===== src/rtl/pipe_hazard_ctrl_pkg.sv =====
// pipe_hazard_ctrl_pkg: shared FSM encodings, pipeline constants and hazard helpers
package pipe_hazard_ctrl_pkg;

    typedef enum logic {
        IDLE     = 1'b0,
        MEM_WAIT = 1'b1
    } mem_state_t;

    localparam logic [31:0] NOP_INSTR = 32'h13;

    // True when an ID source operand is actually read and names register rd.
    function automatic logic reg_hit(input logic uses, input logic [4:0] rs, input logic [4:0] rd);
        return uses & (rs == rd);
    endfunction

endpackage


===== src/rtl/pipe_mem_handshake.sv =====
// pipe_mem_handshake: MEM-stage data-memory request/ack FSM with wait-state timeout
//   clk, rst       : clock, synchronous active-high reset
//   mem_access     : MEM stage holds a load or store
//   dmem_ack       : data-memory completion
//   trap           : trap from the MEM-stage instruction, aborts any pending access
//   dmem_req       : data-memory request (combinational)
//   timeout        : last permitted wait cycle passed without ack (combinational)
//   mem_fault      : one-cycle registered pulse following a timeout
module pipe_mem_handshake
    import pipe_hazard_ctrl_pkg::*;
#(
    parameter int MEM_TIMEOUT = 16
) (
    input  logic clk,
    input  logic rst,
    input  logic mem_access,
    input  logic dmem_ack,
    input  logic trap,
    output logic dmem_req,
    output logic timeout,
    output logic mem_fault
);

    localparam logic [7:0] LAST = 8'(MEM_TIMEOUT - 1);

    mem_state_t state;
    logic [7:0] wait_cnt;

    always_comb begin
        dmem_req = ~rst & ((state == MEM_WAIT) | mem_access);
        timeout  = ~rst & (state == MEM_WAIT) & ~dmem_ack & (wait_cnt == LAST);
    end

    // Any cycle that does not leave a request outstanding returns to IDLE;
    // an outstanding one (first cycle from IDLE or a continued wait) counts up.
    always_ff @(posedge clk) begin
        if (rst) begin
            state     <= IDLE;
            wait_cnt  <= 8'd0;
            mem_fault <= 1'b0;
        end else begin
            mem_fault <= timeout;
            if (trap | timeout | ~dmem_req | dmem_ack) begin
                state    <= IDLE;
                wait_cnt <= 8'd0;
            end else begin
                state    <= MEM_WAIT;
                wait_cnt <= wait_cnt + 8'd1;
            end
        end
    end

endmodule


===== src/rtl/pipe_hazard_ctrl.sv =====
// pipe_hazard_ctrl: 5-stage pipeline sequencer resolving trap, memory-wait, branch and load-use hazards
//   clk, rst                        : clock, synchronous active-high reset
//   id_rs1/id_rs2, id_uses_rs1/rs2  : ID-stage source operands
//   ex_data_re, ex_reg_file_we/rd   : EX-stage load / destination info
//   ex_branch_taken                 : EX redirects the PC
//   mem_data_re/we, dmem_ack        : MEM-stage access and data-memory completion
//   trap                            : trap raised by the MEM-stage instruction
//   dmem_req                        : data-memory request
//   pc_en, *_en, *_flush            : PC and pipeline register controls
//   mem_fault                       : one-cycle pulse after a memory timeout
//   stall_count                     : saturating count of cycles with pc_en=0
module pipe_hazard_ctrl
    import pipe_hazard_ctrl_pkg::*;
#(
    parameter int MEM_TIMEOUT = 16,
    parameter int CNT_WIDTH   = 32
) (
    input  logic                 clk,
    input  logic                 rst,
    input  logic [4:0]           id_rs1,
    input  logic [4:0]           id_rs2,
    input  logic                 id_uses_rs1,
    input  logic                 id_uses_rs2,
    input  logic                 ex_data_re,
    input  logic                 ex_reg_file_we,
    input  logic [4:0]           ex_reg_file_rd,
    input  logic                 ex_branch_taken,
    input  logic                 mem_data_re,
    input  logic                 mem_data_we,
    input  logic                 dmem_ack,
    input  logic                 trap,
    output logic                 dmem_req,
    output logic                 pc_en,
    output logic                 if_id_en,
    output logic                 if_id_flush,
    output logic                 id_ex_en,
    output logic                 id_ex_flush,
    output logic                 ex_mem_en,
    output logic                 ex_mem_flush,
    output logic                 mem_wb_en,
    output logic                 mem_wb_flush,
    output logic                 mem_fault,
    output logic [CNT_WIDTH-1:0] stall_count
);

    logic timeout, mem_stall, load_use, flush_all;

    pipe_mem_handshake #(.MEM_TIMEOUT(MEM_TIMEOUT)) u_mem (
        .clk        (clk),
        .rst        (rst),
        .mem_access (mem_data_re | mem_data_we),
        .dmem_ack   (dmem_ack),
        .trap       (trap),
        .dmem_req   (dmem_req),
        .timeout    (timeout),
        .mem_fault  (mem_fault)
    );

    // Fixed priority: trap/timeout > memory stall > branch > load-use.
    // A stalled branch or load-use is simply re-evaluated once the stall ends,
    // since EX and ID contents are held.
    always_comb begin
        load_use     = ex_data_re & ex_reg_file_we & (ex_reg_file_rd != 5'd0) &
                       (reg_hit(id_uses_rs1, id_rs1, ex_reg_file_rd) |
                        reg_hit(id_uses_rs2, id_rs2, ex_reg_file_rd));
        flush_all    = ~rst & (trap | timeout);
        mem_stall    = dmem_req & ~dmem_ack & ~timeout;
        pc_en        = ~rst;
        if_id_en     = ~rst;
        id_ex_en     = ~rst;
        ex_mem_en    = ~rst;
        mem_wb_en    = ~rst;
        if_id_flush  = 1'b0;
        id_ex_flush  = 1'b0;
        ex_mem_flush = 1'b0;
        mem_wb_flush = 1'b0;
        if (flush_all) begin
            if_id_flush  = 1'b1;
            id_ex_flush  = 1'b1;
            ex_mem_flush = 1'b1;
            mem_wb_flush = 1'b1;
        end else if (mem_stall) begin
            pc_en        = 1'b0;
            if_id_en     = 1'b0;
            id_ex_en     = 1'b0;
            ex_mem_en    = 1'b0;
            mem_wb_flush = 1'b1;
        end else if (~rst & ex_branch_taken) begin
            if_id_flush = 1'b1;
            id_ex_flush = 1'b1;
        end else if (~rst & load_use) begin
            pc_en       = 1'b0;
            if_id_en    = 1'b0;
            id_ex_flush = 1'b1;
        end
    end

    always_ff @(posedge clk) begin
        if (rst)
            stall_count <= '0;
        else if (~pc_en & ~&stall_count)
            stall_count <= stall_count + 1'b1;
    end

endmodule


===== config.mk =====
export PLATFORM = ihp-sg13g2
export DESIGN_NAME = pipe_hazard_ctrl
export DESIGN_NICKNAME = d
export VERILOG_FILES = /design/src/rtl/pipe_hazard_ctrl_pkg.sv /design/src/rtl/pipe_mem_handshake.sv /design/src/rtl/pipe_hazard_ctrl.sv
export SDC_FILE = /design/constraint.sdc
export NUM_CORES = 1
export LEC_CHECK = 0
export BUFFER_PORTS_ARGS = -buffer_cell sg13g2_buf_2
export CAP_MARGIN = 40
export CORE_ASPECT_RATIO = 1.75
export CORE_UTILIZATION = 55
export CTS_BUF_LIST = sg13g2_buf_8
export DETAILED_ROUTE_END_ITERATION = 12
export PLACE_DENSITY = 0.83
export RECOVER_POWER = 50
export SYNTH_ARGS = -nofsm -noshare
export SYNTH_HDL_FRONTEND = slang
export SYNTH_HIERARCHICAL = 1
export SYNTH_SLANG_ARGS = --single-unit
export TNS_END_PERCENT = 10

===== constraint.sdc =====
create_clock -name clk -period 2.1 [get_ports clk]
set_input_delay 0 -clock clk [delete_from_list [all_inputs] [get_ports clk]]
set_output_delay 0 -clock clk [all_outputs]
set_load 0.1 [all_outputs]

===== ihp-sg13g2_excerpts/config.mk =====
# From ihp-sg13g2/config.mk (excerpt)
# The design's config.mk overrides what is set with ?=.
export DONT_USE_CELLS += \
sg13g2_lgcp_1 \
sg13g2_sighold \
sg13g2_slgcp_1 \
sg13g2_dfrbp_2
export MIN_ROUTING_LAYER    ?= Metal2
export MAX_ROUTING_LAYER    ?= Metal5

===== ihp-sg13g2_excerpts/tech.lef =====
# From ihp-sg13g2/lef/sg13g2_tech.lef (excerpt)
LAYER Metal1
  TYPE ROUTING ;
  DIRECTION HORIZONTAL ;
  PITCH 0.42 ;
  WIDTH 0.16 ;
END Metal1
LAYER Metal2
  TYPE ROUTING ;
  DIRECTION VERTICAL ;
  PITCH 0.48 ;
  WIDTH 0.20 ;
END Metal2
LAYER Metal3
  TYPE ROUTING ;
  DIRECTION HORIZONTAL ;
  PITCH 0.42 ;
  WIDTH 0.20 ;
END Metal3
LAYER Metal4
  TYPE ROUTING ;
  DIRECTION VERTICAL ;
  PITCH 0.48 ;
  WIDTH 0.20 ;
END Metal4
LAYER Metal5
  TYPE ROUTING ;
  DIRECTION HORIZONTAL ;
  PITCH 0.42 ;
  WIDTH 0.20 ;
END Metal5
# From ihp-sg13g2/lef/sg13g2_stdcell.lef (excerpt)
SITE CoreSite
  CLASS CORE ;
  SIZE 0.48 BY 3.78 ;
END CoreSite

===== ihp-sg13g2_excerpts/setRC.tcl =====
# From ihp-sg13g2/setRC.tcl (excerpt)
# Resistance in kohm and capacitance in pF, per um of wire. Final timing uses extracted values instead.
set_layer_rc -layer Metal2 -resistance 2.53519E-03 -capacitance 1.69121E-04
set_layer_rc -layer Metal3 -resistance 1.54329E-03 -capacitance 1.82832E-04
set_layer_rc -layer Metal4 -resistance 6.31424E-04 -capacitance 1.66454E-04
set_layer_rc -layer Metal5 -resistance 6.84051E-04 -capacitance 8.57431E-05
set_wire_rc -signal -resistance 2.07259E-03 -capacitance 1.73072E-04
set_wire_rc -clock -resistance 2.48603E-03 -capacitance 1.44812E-04

===== ihp-sg13g2_excerpts/cells.lib =====
/* An excerpt, not the whole library; the values are those that the flow read. It holds, for a
   selection of cell families, the type with the most total area after synthesis of run 1. Some
   cells of the worst setup path after layout of run 1 are included. Some of that path's arcs have
   their delay table, in full. Where several tables fit an arc's edges, the slowest sets its delay;
   tables that set no delay on this path are left out. Other cells, attributes and tables are
   omitted. */
/* ihp-sg13g2/lib/sg13g2_stdcell_typ_1p20V_25C.lib */
library (sg13g2_stdcell_typ_1p20V_25C) {
  delay_model : table_lookup;
  capacitive_load_unit (1,pf);
  leakage_power_unit : "1pW";
  time_unit : "1ns";
  voltage_unit : "1V";
  input_threshold_pct_fall : 50;
  input_threshold_pct_rise : 50;
  nom_temperature : 25;
  nom_voltage : 1.2;
  output_threshold_pct_fall : 50;
  output_threshold_pct_rise : 50;
  slew_lower_threshold_pct_fall : 20;
  slew_lower_threshold_pct_rise : 20;
  slew_upper_threshold_pct_fall : 80;
  slew_upper_threshold_pct_rise : 80;
  operating_conditions (sg13g2_stdcell_typ_1p20V_25C) {
    process : 1;
    temperature : 25;
    voltage : 1.2;
  }
  lu_table_template (TIMING_DELAY_7x7ds1) {
    variable_1 : input_net_transition;
    variable_2 : total_output_net_capacitance;
  }
  cell (sg13g2_a21o_1) {
    area : 12.7008;
    pin (X) {
      direction : "output";
      function : "((A1*A2)+B1)";
      max_capacitance : 0.3;
      timing () {
        related_pin : "A2";
        timing_sense : positive_unate;
        timing_type : combinational;
        when : "!B1";
        cell_fall (TIMING_DELAY_7x7ds1) {
          index_1 ("0.0186, 0.0966, 0.174, 0.3294, 0.6408, 1.263, 2.5074");
          index_2 ("0.001, 0.0234, 0.039, 0.0648, 0.108, 0.18, 0.3");
          values ( \
            "0.100553, 0.165033, 0.201213, 0.259171, 0.355489, 0.515701, 0.782203", \
            "0.131804, 0.196942, 0.23306, 0.291116, 0.387456, 0.548023, 0.814058", \
            "0.153553, 0.220067, 0.256482, 0.31468, 0.411171, 0.57123, 0.837844", \
            "0.18601, 0.25557, 0.292401, 0.350942, 0.447564, 0.607951, 0.87445", \
            "0.229472, 0.306266, 0.343796, 0.40263, 0.499519, 0.660145, 0.926723", \
            "0.282862, 0.371853, 0.412092, 0.472445, 0.56862, 0.728643, 0.996356", \
            "0.351107, 0.459021, 0.503041, 0.567354, 0.664991, 0.826321, 1.09324" \
          );
        }
      }
    }
    pin (A1) {
      direction : "input";
      capacitance : 0.00271758;
    }
    pin (A2) {
      direction : "input";
      capacitance : 0.00280734;
    }
    pin (B1) {
      direction : "input";
      capacitance : 0.00263163;
    }
  }
  cell (sg13g2_buf_1) {
    area : 7.2576;
    pin (X) {
      direction : "output";
      function : "A";
      max_capacitance : 0.3;
      timing () {
        related_pin : "A";
        timing_sense : positive_unate;
        timing_type : combinational;
        cell_rise (TIMING_DELAY_7x7ds1) {
          index_1 ("0.0186, 0.0966, 0.174, 0.3294, 0.6408, 1.263, 2.5074");
          index_2 ("0.001, 0.0234, 0.039, 0.0648, 0.108, 0.18, 0.3");
          values ( \
            "0.0497009, 0.115315, 0.158891, 0.230819, 0.350969, 0.551218, 0.884669", \
            "0.0829743, 0.149228, 0.192875, 0.26469, 0.385024, 0.585176, 0.91895", \
            "0.103788, 0.170779, 0.214343, 0.286279, 0.406452, 0.606907, 0.940268", \
            "0.132908, 0.202704, 0.246186, 0.317797, 0.437829, 0.63809, 0.971759", \
            "0.172056, 0.249008, 0.292117, 0.363637, 0.483223, 0.683356, 1.01661", \
            "0.224761, 0.315172, 0.358203, 0.429152, 0.5489, 0.747993, 1.08054", \
            "0.295565, 0.406667, 0.45348, 0.525325, 0.64542, 0.845755, 1.1786" \
          );
        }
      }
    }
    pin (A) {
      direction : "input";
      capacitance : 0.00226339;
    }
  }
  cell (sg13g2_dfrbpq_1) {
    area : 48.9888;
    cell_leakage_power : 510.516;
    pin (Q) {
      direction : "output";
      function : "IQ";
      max_capacitance : 0.3;
    }
    pin (CLK) {
      direction : "input";
      capacitance : 0.00276968;
    }
    pin (D) {
      direction : "input";
      capacitance : 0.00141962;
    }
    pin (RESET_B) {
      direction : "input";
      capacitance : 0.00508666;
    }
    ff (IQ,IQN) {
      clear : "RESET_B'";
      clocked_on : "CLK";
      next_state : "D";
    }
  }
  cell (sg13g2_inv_1) {
    area : 5.4432;
    pin (Y) {
      direction : "output";
      function : "!(A)";
      max_capacitance : 0.3;
      timing () {
        related_pin : "A";
        timing_sense : negative_unate;
        timing_type : combinational;
        cell_rise (TIMING_DELAY_7x7ds1) {
          index_1 ("0.0186, 0.0966, 0.174, 0.3294, 0.6408, 1.263, 2.5074");
          index_2 ("0.001, 0.0234, 0.039, 0.0648, 0.108, 0.18, 0.3");
          values ( \
            "0.0205647, 0.0848969, 0.128137, 0.199515, 0.318905, 0.518173, 0.849492", \
            "0.0398334, 0.127379, 0.172342, 0.243951, 0.363448, 0.563548, 0.894211", \
            "0.0494593, 0.16103, 0.211237, 0.285953, 0.405855, 0.604919, 0.93662", \
            "0.06145, 0.213087, 0.276414, 0.363301, 0.491278, 0.693125, 1.02497", \
            "0.0755205, 0.288689, 0.374069, 0.487653, 0.64212, 0.86334, 1.20383", \
            "0.0904964, 0.386189, 0.508826, 0.663145, 0.869187, 1.1435, 1.52963", \
            "0.103076, 0.507299, 0.680755, 0.904929, 1.19043, 1.56201, 2.05537" \
          );
        }
      }
    }
    pin (A) {
      direction : "input";
      capacitance : 0.00286745;
    }
  }
  cell (sg13g2_nor2_1) {
    area : 7.2576;
    cell_leakage_power : 82.9235;
    pin (Y) {
      direction : "output";
      function : "!(A+B)";
      max_capacitance : 0.3;
    }
    pin (A) {
      direction : "input";
      capacitance : 0.00304068;
    }
    pin (B) {
      direction : "input";
      capacitance : 0.00291906;
    }
  }
  cell (sg13g2_xnor2_1) {
    area : 14.5152;
    cell_leakage_power : 194.767;
    pin (Y) {
      direction : "output";
      function : "!(A^B)";
      max_capacitance : 0.3;
    }
    pin (A) {
      direction : "input";
      capacitance : 0.00562179;
    }
    pin (B) {
      direction : "input";
      capacitance : 0.00508831;
    }
  }
}

======== After elaboration in Yosys (flattened, before gate mapping) ========
Index checks and enable logic that the tools add are counted.
cells by class
  multiplexer cells ....................... 17
  reduce and logical (&&, ||, !) cells .... 4
  add/subtract/negate cells ............... 2
  bitwise gates (word level) .............. 26
  equal/unequal tests ..................... 3
operator list
  operator               number
  $add 32x1->32 const B  1
  $reduce_and 32->1      1
  $mux 1                 17
  $and 1x1->1            15
  $eq 5x5->1             2
  $add 8x1->8 const B    1
  $eq 8x4->1 const B     1
  $or 1x1->1             6
  $not 1->1              5
  $reduce_bool 5->1      1
  $reduce_or 2->1        1
  $logic_not 1->1        1
storage, ports and cells
  input port bits ......................... 26
  flip-flop bits (word level) ............. 42

======== Logic depth before layout (Yosys ltp) ========
Gate-level depths: netlist of run 1.
  word-level depth ........................ 11
  depth in mapped cells ................... 12

======== Cells and area by module ========
Netlist of run 1, hierarchy kept.
by module, submodules not included
  module              seq. area each (µm²)  area each (µm²)  times used  cells each
  pipe_hazard_ctrl    1567.6                3695.9           1           235
  pipe_mem_handshake  489.9                 876.4            1           47

======== Worst setup path before layout of run 1 ========
OpenSTA, ideal clock, no wires.
  path type ............................... register to output
  start ................................... reg u_mem.state
  end ..................................... out pc_en
  cell stages (with the launch flop) ...... 10
  setup slack ............................. -0.111 ns
  data required time ...................... 2.100 ns
  arrival time ............................ 2.211 ns
  buffers on the path ..................... 2
  cell sequence ........................... dfrbpq_1 > nor2_1 > nor2_1 > nor2b_1 > a21o_1 > a221oi_1 > buf_4 > nor2_1 > inv_1 > buf_1
between the ends
  elaborated cells between the ends (all ways) .. 12
RTL lines
  what                       RTL line                  text
  start, declared            pipe_mem_handshake.sv:26  mem_state_t state;
  start signal, assigned     pipe_mem_handshake.sv:38  state <= IDLE;
  start signal, assigned     pipe_mem_handshake.sv:44  state <= IDLE;
  start signal, assigned     pipe_mem_handshake.sv:47  state <= MEM_WAIT;
  $or 1x1->1                 pipe_mem_handshake.sv:30  dmem_req = ~rst & ((state == MEM_WAIT) | mem_access);
  $and 1x1->1                pipe_mem_handshake.sv:30
  net dmem_req               pipe_hazard_ctrl.sv:32    output logic dmem_req,
  $and 1x1->1 (2 in series)  pipe_hazard_ctrl.sv:67    mem_stall = dmem_req & ~dmem_ack & ~timeout;
  $mux 1 (2 in series)       --
  end, declared              pipe_hazard_ctrl.sv:33    output logic pc_en,
The timed path passes the listed nets, and every way through them passes these cells.

======== Worst setup path in the final report of run 1 ========
  start ................................... reg u_mem.wait_cnt[4]
  end ..................................... out if_id_en
between the ends
  longest elaborated chain between the ends .. 6
  elaborated cells between the ends (all ways) .. 8
RTL lines
  what                    RTL line                  text
  start, declared         pipe_mem_handshake.sv:27  logic [7:0] wait_cnt;
  start signal, assigned  pipe_mem_handshake.sv:48  wait_cnt <= wait_cnt + 8'd1;
  $eq 8x4->1 *            pipe_mem_handshake.sv:31  timeout = ~rst & (state == MEM_WAIT) & ~dmem_ack & (wait_cnt == LAST);
  $and 1x1->1 *           pipe_mem_handshake.sv:31
  net timeout             pipe_hazard_ctrl.sv:46    logic timeout, mem_stall, load_use, flush_all;
  $not 1->1               pipe_hazard_ctrl.sv:67
  $and 1x1->1             pipe_hazard_ctrl.sv:67
  $mux 1                  pipe_hazard_ctrl.sv:82    end else if (mem_stall) begin
  $mux 1 *                pipe_hazard_ctrl.sv:77    if (flush_all) begin
  end, declared           pipe_hazard_ctrl.sv:34    output logic if_id_en,
The timed path passes the listed nets; every way through them passes the cells marked *.

======== Cells and area after synthesis of run 1, for the excerpt's cell types ========
instances and area
  cell              number  area (µm²)
  dfrbpq_1          42      2057.5
  xnor2_1           19      275.8
  nor2_1            33      239.5
  buf_1             9       65.3
  inv_1             12      65.3
  a21o_1            3       38.1
  other types (29)  164     1830.7
  all cells         282     4572.3

======== Cell delays on the worst setup path of the routed design of run 1 ========
Extracted parasitics: loads include the wires, and delays are computed at the effective capacitance, not at the whole load.
launch
  path type ............................... register to output
  launch clock arrival .................... 0.1692 ns
arc by arc
  cell      timing arc  edges         wire delay to the input (ns)  input transition (ns)  fanout  load capacitance (pF)  arc delay (ns)
  dfrbpq_1  CLK -> Q    rise -> fall  0.0000                        0.0273                 6       0.0285                 0.2246
  nor4_2    A -> Y      fall -> rise  0.0002                        0.0930                 3       0.0126                 0.2052
  and4_2    D -> X      rise -> rise  0.0002                        0.1635                 7       0.0295                 0.2772
  nor2_1    A -> Y      rise -> fall  0.0006                        0.0938                 2       0.0078                 0.0722
  a21o_1    A2 -> X     fall -> fall  0.0001                        0.0471                 5       0.0214                 0.1707
  a221oi_1  C1 -> Y     fall -> rise  0.0002                        0.0834                 2       0.0067                 0.1279
  buf_2     A -> X      rise -> rise  0.0000                        0.1492                 7       0.0320                 0.1586
  buf_1     A -> X      rise -> rise  0.0005                        0.0769                 4       0.0200                 0.1305
  nor2_1    B -> Y      rise -> fall  0.0001                        0.0893                 4       0.0182                 0.0981
  inv_1     A -> Y      fall -> rise  0.0003                        0.0976                 2       0.0074                 0.0651
  buf_2     A -> X      rise -> rise  0.0000                        0.0509                 1       0.1041                 0.2211
at the end point
  arrival time ............................ 1.9243 ns
  data required time ...................... 2.1000 ns
  setup slack ............................. 0.1757 ns

==> results of run 1 <==
==> layout make-up <==
class	instances	area share, %
Clock inverter	6	0.583
Sequential cell	42	36.7
Clock buffer	9	3.79
Multi-Input combinational cell	209	40.1
Timing Repair Buffer	85	12.2
Tie cell	42	5.44
Inverter	12	1.17
==> registers in the layout, summed over array words and instances, names as in the netlist <==
register	flops
u_mem/mem_fault	1
u_mem/wait_cnt	8
u_mem/state	1
stall_count	32
==> layer usage <==
| metal | global-route usage, % | vias to the layer above | part of all wire (%) |
|---|---|---|---|
| Metal5 | 0 | - | 0 |
| Metal4 | 0.362 | 0 | 4.7 |
| Metal3 | 8.91 | 71 | 33 |
| Metal2 | 27.0 | 1028 | 63 |
| Metal1 | - | 1231 | - |
==> repair_timing <==
action | 4_1_cts | 5_1_grt
gates resized for setup | 0 | 3
setup endpoints to repair | 0 | 14
hold buffers | 0 | 0
==> power breakdown <==
group	total [mW]	switching [mW]	internal, mW
Combinational	0.157	0.115	0.0416
Sequential	1.09	0.00504	1.09
Clock	0.533	0.210	0.323
Total	1.78	0.330	1.45
==> placed cells by master, fill, tap and decap left out, drive strengths merged, types with 14 or more instances in the layout <==
master / count
buf: 94
a21oi: 19
nand2: 14
nand3: 15
dfrbpq: 42
tiehi: 42
nor2: 33
nor4: 20
inv: 18
xnor2: 19
==> cell families (layout without fill, tap and decap cells) <==
logic type / after synthesis / in the layout / share of synthesized area (%)
mux: 2 / 2 / 0.794
xor+xnor: 29 / 29 / 9.21
compound gates: 38 / 38 / 8.29
simple gates: 140 / 140 / 30.6
flops: 42 / 42 / 45.0
buf+inv: 29 / 112 / 5.83
other cells: 2 / 42 / 0.317
==> Yosys cell counts (all sizes together), types with 6 or more instances <==
master	instances	area share (%)
or3	6	1.7
nand2	14	2.2
xnor2	19	6.0
and4	7	2.3
o21ai	12	2.4
a21oi	19	3.9
and2	6	1.2
and3	6	1.7
nand3	15	3.0
inv	12	1.4
dfrbpq	42	45
nand4	10	2.4
nor4	20	5.7
xor2	10	3.2
nor2	33	5.2
nor3	8	1.7
buf	17	4.4
==> metrics by stage <==
stage	cell area (µm²)	util, %
finish	5600	69.7
global route	5600	69.7
CTS	5650	70.3
detailed placement	5410	67.2
global placement	5410	67.2
floorplan	4870	-
==> path summary, 6_finish.rpt <==
kind | cells after the start | endpoint
hold / removal | 3 | u_mem/wait_cnt[5]
setup reg to reg | 11 | stall_count[11]
setup / recovery | 10 | if_id_en
hold reg to reg | 2 | stall_count[31]
==> worst min-delay path, cell delays in order <==
cell	delay (ns)
buf_2	0.07
or4_1	0.09
a21oi_1	0.03
==> impl_metrics.env, run 1 <==
export IMPL_outcome="finished clean"
export IMPL_port_buffers=68
export IMPL_final_nets=427
export IMPL_drv_fanout=0
export IMPL_dr_wl_metal3_um=3030
export IMPL_r2r_slack_ns=0.21
export IMPL_taps=0
export IMPL_ys_seq_elements=42
export IMPL_crit_slowest_cell="and4_2"
export IMPL_slowest_delay_ns=0.28
export IMPL_cp_end_kind="primary output"
export IMPL_drtIter0Drc=194
export IMPL_dp_slack_ns=0.0583
export IMPL_syn_avg_cell_area_um2=16.2
export IMPL_drive_gt1_share_pct=13.8
export IMPL_synth_distinct_cells=35
export IMPL_max_cap_violations=0
export IMPL_fin_tns_setup_ns=0
export IMPL_antenna_cells=0
export IMPL_clock_latency_ns=0.17
export IMPL_io_pins=69
export IMPL_critical_path_class="flip-flop to primary output"
export IMPL_wire_per_inst_um=23.0
export IMPL_htreeDepth=3
export IMPL_crit_chain="nor4_2 > and4_2 > nor2_1 > a21o_1 > a221oi_1 > buf_2 > buf_1 > nor2_1 > inv_1 > buf_2"
export IMPL_grt_pass1_wl_um=14800
export IMPL_tightest_slew_ns=0.436
export IMPL_dpl_cell_count=390
export IMPL_vdd_ir_drop_max_uv=2140
export IMPL_crit_family="simple AND/OR/NAND/NOR gates"
export IMPL_drc_errors=0
export IMPL_rows=31
export IMPL_grt_max_degree=9
export IMPL_rr_startpoint="u_mem/wait_cnt[4]"
export IMPL_skew_ns=0.00368
export IMPL_wl_metal4_um=436
export IMPL_crit_buf_inv=4
export IMPL_numCtsBuffers=9
export IMPL_crit_arrival_ns=1.92
export IMPL_hold_viol_final=0
export IMPL_fillers=425
export IMPL_wl_metal2_um=5860
export IMPL_grt_pass1_vias=2212
export IMPL_die_h_um=156
export IMPL_cts_sinks=42
export IMPL_startpoint="u_mem/wait_cnt[4]"
export IMPL_fin_crit_sh_pct=91.6
export IMPL_powerDensity_nw_per_um2=318
export IMPL_synth_cells=282
export IMPL_antenna_left=0
export IMPL_grt_usage_pct=8.43
export IMPL_cts_root_buf="buf_8"
export IMPL_leakagePower_nw=173
export IMPL_drt_pass1_iterations=4
export IMPL_cts_max_path_buffers=2
export IMPL_slew_violations=0
export IMPL_die_area_um2=16200
export IMPL_gp_congestion=0.487
export IMPL_core_area_um2=8040
export IMPL_initial_core_util_pct=56.8
export IMPL_register_area_um2=2060
export IMPL_synth_warnings=4
export IMPL_antenna_found_initial=0
export IMPL_total_power_mw=1.78
export IMPL_multi_input_area_um2=2250
export IMPL_syn_to_final_growth_pct=22.5
export IMPL_syn_area_um2=4570
export IMPL_fp_dieW_um=104
export IMPL_period_needed_ns=1.92
export IMPL_min_path_type="input pin to flip-flop"
export IMPL_drt_wl_total_um=9330
export IMPL_fin_hold_ws_ns=0.0520
export IMPL_gr_total_overflow=0
export IMPL_cts_tree="built"
export IMPL_vias=2330
export IMPL_path_clk_slew_ns=0.03
export IMPL_rsz0062_at_grt="true"
export IMPL_fin_ws_ns=0.176
export IMPL_max_freq_mhz=520
export IMPL_required_ns=2.10
export IMPL_seq_area_frac_synth_pct=45.0
export IMPL_cts_setup_buffers=0
export IMPL_hold_start="trap"
export IMPL_hpwl_um=7530
export IMPL_critPathMaxFanout=7
export IMPL_synthFlopType="dfrbpq_1"
export IMPL_setup_violations=0
export IMPL_startpoint_type="flip-flop"
export IMPL_final_cells=405
export IMPL_max_slew_margin_pct=82.6
export IMPL_viasPerCell=5.75
Note: power is estimated with default switching activity, not from simulation.
==> inputs of run 2 (changes only) <==
==> constraint.sdc (replaced) <==
create_clock -name clk -period 2.1 [get_ports clk]
set_input_delay 0.105 -clock clk [delete_from_list [all_inputs] [get_ports clk]]
set_output_delay 0.105 -clock clk [all_outputs]
set_load 0.1 [all_outputs]
==> run 2 against run 1 <==
Against the previous run:
- sequential power about the same
- flip-flop and latch count unchanged
- non-clock buffer count increased by 3
- critical endpoint unchanged
- via count increased by 1.1%
- critical path type unchanged
- setup slack got worse by 0.024 ns
- clock skew about the same
==> impl_metrics.env, run 2 (synthesized netlist as in run 1, its figures left out) <==
export IMPL_ctsHoldBuffers=0
export IMPL_numCtsBuffers=9
export IMPL_vias=2355
export IMPL_antenna_cells=0
export IMPL_tightest_slew_ns=0.446
export IMPL_cp_end_kind="primary output"
export IMPL_fin_hold_ws_ns=0.166
export IMPL_rows=31
export IMPL_grt_busiest_layer="Metal2"
export IMPL_period_needed_ns=1.95
export IMPL_grt_pass1_vias=2225
export IMPL_grt_metal2_usage_pct=27.1
export IMPL_crit_arrival_ns=1.84
export IMPL_dpl_instance_area_um2=5430
export IMPL_dpl_cell_count=393
export IMPL_use_metal4_pct=0
export IMPL_fin_tns_setup_ns=0
export IMPL_critPathMaxFanout=8
export IMPL_startpoint_type="flip-flop"
export IMPL_final_nets=430
export IMPL_largest_reg_flops=32
export IMPL_port_buffers=68
export IMPL_leakagePower_nw=168
export IMPL_die_h_um=156
export IMPL_fin_util_pct=70.0
export IMPL_setup_violations=0
export IMPL_top_regs="stall_count (32), u_mem/wait_cnt (8)"
export IMPL_gr_total_overflow=0
export IMPL_grt_use_metal3_pct=9.59
export IMPL_largest_register="stall_count"
export IMPL_required_ns=2.00
export IMPL_taps=0
export IMPL_drt_wl_total_um=9580
export IMPL_cts_root_buf="buf_8"
export IMPL_antenna_left=0
export IMPL_fin_crit_sh_pct=92.8
export IMPL_final_common_cell="buf_1"
export IMPL_path_clk_slew_ns=0.03
export IMPL_slew_violations=0
export IMPL_max_freq_mhz=513
export IMPL_grt_usage_pct=8.59
export IMPL_rsz0062_at_grt="false"
export IMPL_outcome="finished clean"
export IMPL_max_slew_margin_pct=82.2
export IMPL_min_path_type="input pin to flip-flop"
export IMPL_skew_ns=0.00329
export IMPL_viasPerCell=5.77
export IMPL_core_area_um2=8040
export IMPL_hold_viol_final=0
export IMPL_htreeDepth=3
export IMPL_drt_pass1_iterations=4
export IMPL_grt_max_degree=9
export IMPL_grt_pass1_wl_um=14900
export IMPL_fp_dieW_um=104
export IMPL_drc_errors=0
export IMPL_antenna_found_initial=0
export IMPL_gp_congestion=0.494
export IMPL_wire_per_inst_um=23.5
export IMPL_max_cap_violations=0
export IMPL_cts_max_path_buffers=2
export IMPL_syn_to_final_growth_pct=23.2
export IMPL_critical_path_class="flip-flop to primary output"
export IMPL_drv_fanout=0
export IMPL_powerDensity_nw_per_um2=319
export IMPL_initial_core_util_pct=56.8
export IMPL_clock_latency_ns=0.17
export IMPL_cts_sinks=42
export IMPL_vdd_ir_drop_max_uv=1730
export IMPL_io_pins=69
export IMPL_final_cell_mix="buf_1 (54), dfrbpq_1 (42), tiehi (42), nor2_1 (32), buf_2 (32)"
export IMPL_cts_tree="built"
export IMPL_drive_gt1_share_pct=13.2
export IMPL_drtIter0Drc=208
export IMPL_die_area_um2=16200
export IMPL_hpwl_um=7780
export IMPL_final_cells=408
export IMPL_fin_area_um2=5630
-- run 2: through the flow --
step / total power, mW / setup WS [ns]
2_1_floorplan: 1.22 / 0.0137
3_3_place_gp: 1.26 / 0.288
3_5_place_dp: 1.26 / 0.192
4_1_cts: 1.80 / 0.00895
5_1_grt: 1.84 / 0.00817
6_report: 1.79 / 0.152
-- run 2: power breakdown --
group	total (mW)	internal [mW]	switching (mW)
logic	0.158	0.0427	0.116
registers	1.09	1.09	0.00506
clock network	0.541	0.323	0.217
-- run 2: worst paths after layout --
path                startpoint              end  slack [ns]  depth (start not counted)
max          u_mem/wait_cnt[0]         if_id_en        0.15                          9
min                   dmem_ack      u_mem/state        0.17                          3
max reg2reg  u_mem/wait_cnt[0]  stall_count[23]        0.24                         10
min reg2reg    stall_count[28]  stall_count[28]        0.30                          2
-- run 2: metal layers --
layer | routed length [µm] | up-vias
Metal5 | 0 | -
Metal2 | 6160 | 1068
Metal4 | 363 | 0
Metal3 | 3060 | 57
Metal1 | - | 1230
-- run 2: repair_timing --
action                                  CTS  global route
endpoints found under the setup margin    0             7
gates resized for setup                   0             4
setup buffers                             0             0
-- run 2: critical path, stage by stage, from the launching register on --
cell      delay (ns)
dfrbpq_1        0.24
and4_1          0.25
and4_2          0.26
nor2_1          0.07
a21o_1          0.17
a221oi_1        0.14
buf_2           0.18
nor2_1          0.12
inv_1           0.08
buf_4           0.18
-- run 2: cell type report --
class	count	area, µm²
tie cells	42	305
clock inverters	6	32.7
multi-input cells	209	2250
fillers	431	2410
inverters	12	65.3
flip-flops and latches	42	2060
repair buffers	88	711
clock buffers	9	212
==> inputs of run 3 (changes only) <==
Settings changed: CORE_MARGIN set to 20, CORE_UTILIZATION 55 to 40, PLACE_DENSITY 0.83 to unset.
==> run 3 against run 2 <==
Against the previous run:
- fmax is 2.1% higher
- wire length is 1.4% higher
- core utilization is 19 points lower
- clock power is 1% higher
- critical path depth stayed put
- worst hold slack better by 0.0025 ns
- setup slack better by 0.040 ns
- via count is 5.1% lower
- highest routed layer unchanged
==> impl_metrics.env, run 3 (synthesized netlist as in run 1, its figures left out) <==
export IMPL_htreeDepth=3
export IMPL_cts_sinks=42
export IMPL_min_path_type="input pin to flip-flop"
export IMPL_rr_worst_depth=10
export IMPL_fin_tns_setup_ns=0
export IMPL_required_ns=2.00
export IMPL_cts_max_path_buffers=2
export IMPL_ctsResizeCount=0
export IMPL_drive_gt1_share_pct=13.9
export IMPL_critPathMaxFanout=8
export IMPL_cts_tree="built"
export IMPL_max_freq_mhz=524
export IMPL_grt_max_degree=9
export IMPL_largest_register="stall_count"
export IMPL_crit_buf_inv=3
export IMPL_hold_viol_final=0
export IMPL_antenna_cells=0
export IMPL_rsz0062_at_grt="false"
export IMPL_cts_root_buf="buf_8"
export IMPL_dpl_cell_count=388
export IMPL_drc_errors=0
export IMPL_grt_pass1_wl_um=14900
export IMPL_fin_ws_ns=0.192
export IMPL_path_clk_slew_ns=0.03
export IMPL_crit_family="simple AND/OR/NAND/NOR gates"
export IMPL_taps=0
export IMPL_final_cell_mix="buf_1 (46), dfrbpq_1 (42), tiehi (42), buf_2 (34), nor2_1 (32)"
export IMPL_fin_hold_ws_ns=0.168
export IMPL_numCtsBuffers=9
export IMPL_slowest_delay_ns=0.29
export IMPL_period_needed_ns=1.91
export IMPL_largest_reg_flops=32
export IMPL_skew_ns=0.00307
export IMPL_drt_pass1_iterations=4
export IMPL_fillers=683
export IMPL_vias=2236
export IMPL_wire_per_inst_um=24.1
export IMPL_drv_fanout=0
export IMPL_setup_violations=0
export IMPL_leakagePower_nw=348
export IMPL_viasPerCell=5.55
export IMPL_grt_use_metal3_pct=7.44
export IMPL_tightest_slew_ns=0.432
export IMPL_antenna_found_initial=0
export IMPL_fin_util_pct=51.1
export IMPL_max_slew_margin_pct=82.8
export IMPL_grt_busiest_layer="Metal2"
export IMPL_slew_violations=0
export IMPL_drtIter0Drc=112
export IMPL_initial_core_util_pct=41.7
export IMPL_startpoint_type="flip-flop"
export IMPL_io_pins=69
export IMPL_die_h_um=181
export IMPL_clock_latency_ns=0.17
export IMPL_grt_pass1_vias=2189
export IMPL_final_nets=425
export IMPL_grt_usage_pct=6.33
export IMPL_whs_path_depth=3
export IMPL_crit_chain="nor4_2 > and4_1 > nor2_1 > a21o_1 > a221oi_1 > buf_2 > nor2_1 > inv_1 > buf_4"
export IMPL_gp_congestion=0.495
export IMPL_final_common_cell="buf_1"
export IMPL_crit_arrival_ns=1.80
export IMPL_hpwl_um=7940
export IMPL_cpMostUsedCell="nor2_1"
export IMPL_dp_slack_ns=0.149
export IMPL_fp_dieW_um=121
export IMPL_ctsHoldBuffers=0
export IMPL_fin_area_um2=5600
export IMPL_critical_path_class="flip-flop to primary output"
export IMPL_final_cells=403
export IMPL_gr_total_overflow=0
export IMPL_dpl_instance_area_um2=5400
export IMPL_drt_wl_total_um=9710
export IMPL_cp_num_cells=9
export IMPL_core_area_um2=11000
export IMPL_powerDensity_nw_per_um2=321
export IMPL_cp_end_kind="primary output"
export IMPL_use_metal4_pct=0
export IMPL_crit_slowest_cell="and4_1"
export IMPL_die_area_um2=21900
export IMPL_antenna_left=0
export IMPL_grt_metal2_usage_pct=19.1
export IMPL_total_power_mw=1.80
export IMPL_syn_to_final_growth_pct=22.6
export IMPL_port_buffers=68
export IMPL_vdd_ir_drop_max_uv=2790
export IMPL_max_cap_violations=0
export IMPL_rows=36
export IMPL_top_regs="stall_count (32), u_mem/wait_cnt (8)"
export IMPL_cts_setup_buffers=0
export IMPL_fin_crit_sh_pct=90.8
export IMPL_outcome="finished clean"
run 3: changes by cell type in the layout (fill, tap and decap cells not counted), sizes merged:
cell  change
buf       -5
run 3: final cells by class:
cell class                      instances  area [µm²]  share of cell area, %
Timing Repair Buffer                   83         686                   12.2
Clock inverter                          6        32.7                  0.583
Inverter                               12        65.3                   1.17
Clock buffer                            9         212                   3.79
Sequential cell                        42        2060                   36.7
Multi-Input combinational cell        209        2250                   40.1
Tie cell                               42         305                   5.44
run 3: final timing paths:
check | startpoint | to | slack [ns]
max | u_mem/wait_cnt[4] | pc_en | 0.19
min | trap | u_mem/wait_cnt[5] | 0.17
max reg2reg | u_mem/wait_cnt[4] | stall_count[12] | 0.23
min reg2reg | stall_count[28] | stall_count[28] | 0.32
run 3: where the power goes:
part | switching (mW) | internal [mW]
clock network | 0.224 | 0.323
logic | 0.115 | 0.0435
registers | 0.00468 | 1.09
run 3: worst reg2reg max path, delay by kind of cell (launching register included):
family	cells	stage delay, ns
flip-flops	1	0.22
buffers and inverters	2	0.35
AO/OA/AOI/OAI	2	0.31
AND/OR/NAND/NOR	5	0.77
XOR/XNOR	1	0.10
run 3: per-layer routing:
metal	up-vias	routed length, µm
Metal1	1227	-
Metal3	33	3320
Metal2	976	6250
Metal4	0	139
Metal5	-	0
